### src/rtl/demux64x1_4_reg.sv
// Registered 1-to-4 lane distributor: loads four WIDTH-bit lanes, then hands off the packed frame.
// Optional frame handoff counter enabled by defining DEMUX64_FRAME_CNT_EN.
module demux64x1_4_reg #(
   parameter int WIDTH = 64
) (
   input  logic               clk,
   input  logic               reset,
   input  logic               auto_inc,
   input  logic               in_valid,
   output logic               in_ready,
   input  logic [WIDTH-1:0]   in_data,
   input  logic [1:0]         in_sel,
   output logic [3:0]         lane_vld,
   output logic [4*WIDTH-1:0] d,
   output logic               out_valid,
   input  logic               out_ready,
   output logic [15:0]        frame_cnt
);

   typedef enum logic [1:0] {
      EMPTY = 2'd0,
      FILL  = 2'd1,
      FULL  = 2'd2
   } state_t;

   state_t                  state_q;
   logic [3:0][WIDTH-1:0]   data_q;
   logic [3:0]              laneVld_q;
   logic [1:0]              ptr_q;

   logic [1:0]              target;
   logic [3:0]              laneVld_d;
   logic                    writeEn;

   always_comb begin
      target    = auto_inc ? ptr_q : in_sel;
      writeEn   = in_valid && in_ready;
      laneVld_d = laneVld_q | (4'b0001 << target);
   end

   // Writes are only possible outside FULL, so the 4th distinct lane is what moves the FSM to FULL;
   // an overwrite of a loaded lane leaves laneVld (and hence the state) where it was.
   always_ff @(posedge clk) begin
      if (!reset) begin
         state_q   <= EMPTY;
         data_q    <= '0;
         laneVld_q <= '0;
         ptr_q     <= '0;
      end else begin
         case (state_q)
            EMPTY, FILL: begin
               if (writeEn) begin
                  data_q[target] <= in_data;
                  laneVld_q      <= laneVld_d;
                  if (auto_inc) begin
                     ptr_q <= ptr_q + 2'd1;
                  end
                  state_q <= (laneVld_d == 4'hF) ? FULL : FILL;
               end
            end
            FULL: begin
               if (out_ready) begin
                  laneVld_q <= '0;
                  ptr_q     <= '0;
                  state_q   <= EMPTY;
               end
            end
            default: state_q <= EMPTY;
         endcase
      end
   end

   assign in_ready  = (state_q != FULL);
   assign out_valid = (state_q == FULL);
   assign lane_vld  = laneVld_q;
   assign d         = data_q;

`ifdef DEMUX64_FRAME_CNT_EN
   logic [15:0] frameCnt_q;

   always_ff @(posedge clk) begin
      if (!reset) begin
         frameCnt_q <= '0;
      end else if ((state_q == FULL) && out_ready) begin
         frameCnt_q <= frameCnt_q + 16'd1;
      end
   end

   assign frame_cnt = frameCnt_q;
`else
   assign frame_cnt = 16'h0;
`endif

endmodule

### config.mk
export PLATFORM = ihp-sg13g2
export DESIGN_NAME = demux64x1_4_reg
export DESIGN_NICKNAME = d
export VERILOG_FILES = /design/src/rtl/demux64x1_4_reg.sv
export SDC_FILE = /design/constraint.sdc
export NUM_CORES = 1
export LEC_CHECK = 0
export BUFFER_PORTS_ARGS = -buffer_cell sg13g2_buf_2
export CAP_MARGIN = 15
export CORE_UTILIZATION = 48
export CTS_CLUSTER_SIZE = 4
export DETAILED_ROUTE_END_ITERATION = 6
export PLACE_DENSITY_LB_ADDON = 0.3
export SYNTH_ARGS = -nofsm -noshare
export SYNTH_HDL_FRONTEND = slang
export SYNTH_SLANG_ARGS = --single-unit
### constraint.sdc
create_clock -name clk -period 1.05 [get_ports clk]
set_input_delay 0.105 -clock clk [delete_from_list [all_inputs] [get_ports clk]]
set_output_delay 0.105 -clock clk [all_outputs]
set_load 0.005 [all_outputs]
---- Yosys cells after proc, flatten, opt, wreduce, memory -nomap -nowiden ----
Index checks and enable logic that the tools add are counted.
word-level totals
  logic and storage cells ................. 42
  output and inout port bits .............. 278
  bits in registers ....................... 264
operators by class
  multiplexer cells ....................... 14
  eq/ne operators ......................... 7
  shift operators ......................... 1
  bitwise gates (word level) .............. 1
  add/sub/neg operators ................... 1
  reductions and logical operators ........ 9
  $lt $le $gt $ge ......................... 2
operators with widths
  cell                   count
  $bwmux W256            1
  $demux W64 S2          1
  $mux W64               1
  $mux W2                6
  $mux W4                2
  $pmux W2 S2            2
  $pmux W4 S2            1
  $ne A2 B2 Y1 const B   3
  $eq A4 B4 Y1 const B   1
  $or A4 B4 Y4           1
  $reduce_and A2 Y1      2
  $reduce_and A4 Y1      1
  $shl A1 B2 Y4 const A  1
  $lt A2 B3 Y1 const B   1
  $reduce_and A3 Y1      1
  $add A2 B1 Y2 const B  1
  $eq A2 B1 Y1 const B   1
  $eq A2 B2 Y1 const B   1
  $ge A2 B1 Y1 const B   1
  $logic_and A1 B1 Y1    2
  $logic_not A2 Y1       1
  $ne A2 B1 Y1 const B   1
  $reduce_bool A2 Y1     1
  $reduce_or A2 Y1       1

---- Depth between registers and ports, before layout ----
  depth after elaboration ................. 7
  mapped depth ............................ 8
  mapped depth without buffers ............ 4

---- Least setup slack after synthesis ----
OpenSTA, ideal clock, no wires.
  path kind ............................... register to register
  start ................................... reg ptr_q[0]
  end ..................................... reg data_q (netlist bit d[174])
  clock period less this slack ............ 1.104 ns
  cell stages (with the launch flop) ...... 9
  arrival time ............................ 0.987 ns
  setup time .............................. 0.117 ns
  setup slack ............................. -0.054 ns
  buffers on the path ..................... 4
  path through ............................ dfrbpq_1 -> mux2_1 -> buf_2 -> nand3b_1 -> buf_1 -> buf_8 -> buf_4 -> mux2_1 -> and2_1
on the way
  cells in the longest elaborated chain, start to end .. 6
  elaborated cells on any way between the ends .. 7
RTL lines
  element                                                                    RTL line  source
  start: declaration                                                         29        logic [1:0] ptr_q;
  start signal: assignment                                                   56        ptr_q <= ptr_q + 2'd1;
  $mux W2 *                                                                  36        target = auto_inc ? ptr_q : in_sel;
  $lt A2 B3 Y1 (not written as such) / $ge A2 B1 Y1 (equally long branches)  53        data_q[target] <= in_data;
  $logic_and A1 B1 Y1 (not written as such)                                  53
  $mux W64 (not written as such)                                             53
  $demux W64 S2 *                                                            53
  $bwmux W256 *                                                              53
  end signal: indexed assignment                                             53
  end: declaration                                                           27        logic [3:0][WIDTH-1:0] data_q;
Mark *: on every way between the ends. The rest lies on a longest branch, timed or not.
A chain may end at the register's enable or synchronous reset.

---- Worst setup path after layout ----
  start ................................... reg ptr_q[1]
  end ..................................... reg data_q (netlist bit d[112])
The elaborated chain is that of the path after synthesis.

==> results.cfg <==
[timing]
fin_crit_sh = 1.124
slew_violations = 0
max_freq_mhz = 847.4
final-setup-viol-count = 232
finClkSkew_ps = 9.798
max_slew.worst_pin.slew_ps = 243.1
min_period_ps = 1180
fin_ws_ps = -130.0
finalSetupTns_ps = -16170
rsz0062_at_grt = true
holdWs_ps = 70.33
slew_headroom = 0.9031
fanout_violations = 1
hold_viol = 0

[worst_setup_path]
criticalPathCategory = flop to flop
slowest_stage = nand3b_1
cp_max_fo = 8
critPathCaptureType = flop
start_kind = flop
crit_chain = mux2_2, nand3b_1, buf_8, buf_16, mux2_1, and2_1
worstPathArrival_ps = 1450
worst_path_largest_cell_delay_ps = 200
worstPathRequired_ps = 1320

[placed_design]
gp_congestion = 0.5947
placed_cells = 1622
dp_hpwl_mm = 37.86
io_buffer_count = 332

[cts]
clockBufferDepth = 3
cts_max_level = 4
cts_sinks = 264
cts_tree = done
clock_latency_ps = 400
cts_root_buf = buf_8
cts_buffers = 83
clk_transition_reported_paths_ps = 20

[drt]
antenna_left = 0
drtPass1Iterations = 5
wl_per_cell_microns = 31.41
wl_metal3_mm = 22.71
drt-metal2-wl_mm = 32.36
viasPerCell = 5.281
num_vias = 9601
drtIter0Drc = 526
wl_metal4_mm = 2.027
drt_drc_violations_left = 0
wl_mm = 57.10

[finish]
layout-drive-gt1-share = 0.3548
diodes = 0
area_delta_synth_final_pct = 66.55
nets = 1874
finalNonFillerCells = 1818

[die]
initial_core_util = 0.4849
dieArea_sq_um = 59850
rows = 55
tapCellCount = 0
io_pins = 349
fp.dieW_microns = 244.6
coreArea_sq_um = 43510
fp.dieH_microns = 244.6

[global_route]
antenna_found_initial = 0
grt.total_usage = 0.1206
grt_pass1_vias = 10270
grt_first_pass_wirelength_mm = 81.51
grt_overflow = 0
grt_max_degree = 17

[run]
cap_violations = 0

[logic_synthesis]
synth.distinct_cells = 23
syn_area_sq_um = 21100
synth_ff_type = dfrbpq_1
synthCells = 970
avgSynthCellArea_sq_um = 21.75
ys_warn_count = 1
synth-seq-area-share = 0.6131
synth_seq_cells = 264

[outcome]
outcome = complete, but fails checks
violations = max-fanout violations, negative setup slack

[power_and_ir_drop]
vdd_drop_max_mv = 19.56
powerDensity_nw_per_um2 = 983.3
p_leak_nw = 952.7

[min_path]
hold_class = input port to flop
-- worst max-delay path: cells and delay by family, from the launching register on --
kind / cells / cell delay, ps
flip-flops: 1 / 180
buffers and inverters: 2 / 270
AND/OR/NAND/NOR: 2 / 300
multiplexers: 2 / 300
-- where the power goes --
group,switching (W),internal [W]
logic,0.00100,0.00144
clock network,0.00454,0.0133
registers,0.000158,0.0141
-- final cells by class --
cell class	count	area, sq um
sequential	264	12940
fill	1384	8373
timing repair buffer	557	8040
multi-input combinational	613	7704
clock buffer	100	4400
tie	280	2032
inverter	4	21.77
-- metal layers --
metal / share of wire / global-route usage
Metal2: 0.57 / 0.3195
Metal3: 0.40 / 0.1728
Metal4: 0.036 / 0.005625
Metal5: 0 / 0
-- state kept, by name (all words and copies together) (netlist names) --
name      cells
ptr_q         2
d           256
state_q       2
lane_vld      4
-- through the flow --
| stage | utilization | power [W] | setup WS, ps | cell area, sq um |
|---|---|---|---|---|
| 6_report | 0.8075 | 0.03455 | -130.0 | 35140 |
| 3_3_place_gp | 0.6176 | 0.01596 | -151.7 | 26870 |
| 2_1_floorplan | - | 0.01524 | -18.74 | 23430 |
| 4_1_cts | 0.7819 | 0.03421 | -119.8 | 34020 |
| 5_1_grt | 0.8075 | 0.03522 | -214.3 | 35140 |
| 3_5_place_dp | 0.6180 | 0.01599 | -186.3 | 26890 |
-- layout by cell type (no fill, tap or decap), drive strengths merged, types with 3 or more instances in the layout --
master       synthesis  final
a21oi               72     72
nand2b              66     66
mux2               194    194
and2               193    193
dfrbpq             264    264
dlygate4sd3          0     66
inv                  4      4
buf                 87    591
nand3b               4      4
tielo                1     16
nor2                 4      4
nand3                5      5
nand2               67     67
tiehi                1    264
nor2b                3      3
-- Yosys cell counts, drive strengths merged, types with 3 or more instances --
master | count | share of area
mux2 | 194 | 0.17
nand3 | 5 | 0.0022
and2 | 193 | 0.083
nor2b | 3 | 0.0015
nand2 | 67 | 0.023
dfrbpq | 264 | 0.61
nand3b | 4 | 0.0024
inv | 4 | 0.0010
a21oi | 72 | 0.031
buf | 87 | 0.041
nand2b | 66 | 0.028
nor2 | 4 | 0.0014
-- cells by family (layout without fill, tap and decap cells) --
logic type,Yosys count,after routing,share of synthesized area
buffers and inverters,91,661,0.04240
muxes,195,195,0.1687
AOI/OAI and AO/OA,73,73,0.03139
other,2,280,0.0006881
DFF,264,264,0.6131
and+or+nand+nor,345,345,0.1438
-- worst paths after layout --
path / from / end / slack, ps / cells after the start
worst max-delay path: ptr_q[1]$_SDFFE_PN0P_ / d[112]$_SDFFE_PN0P_ / -130 / 6
worst min-delay path: reset / lane_vld[3]$_SDFFE_PN0P_ / 70 / 4
worst max register to register: ptr_q[1]$_SDFFE_PN0P_ / d[112]$_SDFFE_PN0P_ / -130 / 6
worst min register to register: d[16]$_SDFFE_PN0P_ / d[16]$_SDFFE_PN0P_ / 310 / 2
-- repair_timing --
item,in CTS,in global routing
hold buffers,66,0
pin swaps,50,35
setup buffers,20,12
setup endpoints to repair,241,260
endpoints found under the hold margin,183,0
gates resized for setup,144,111
No activity file was read; power rests on OpenSTA's default activity.
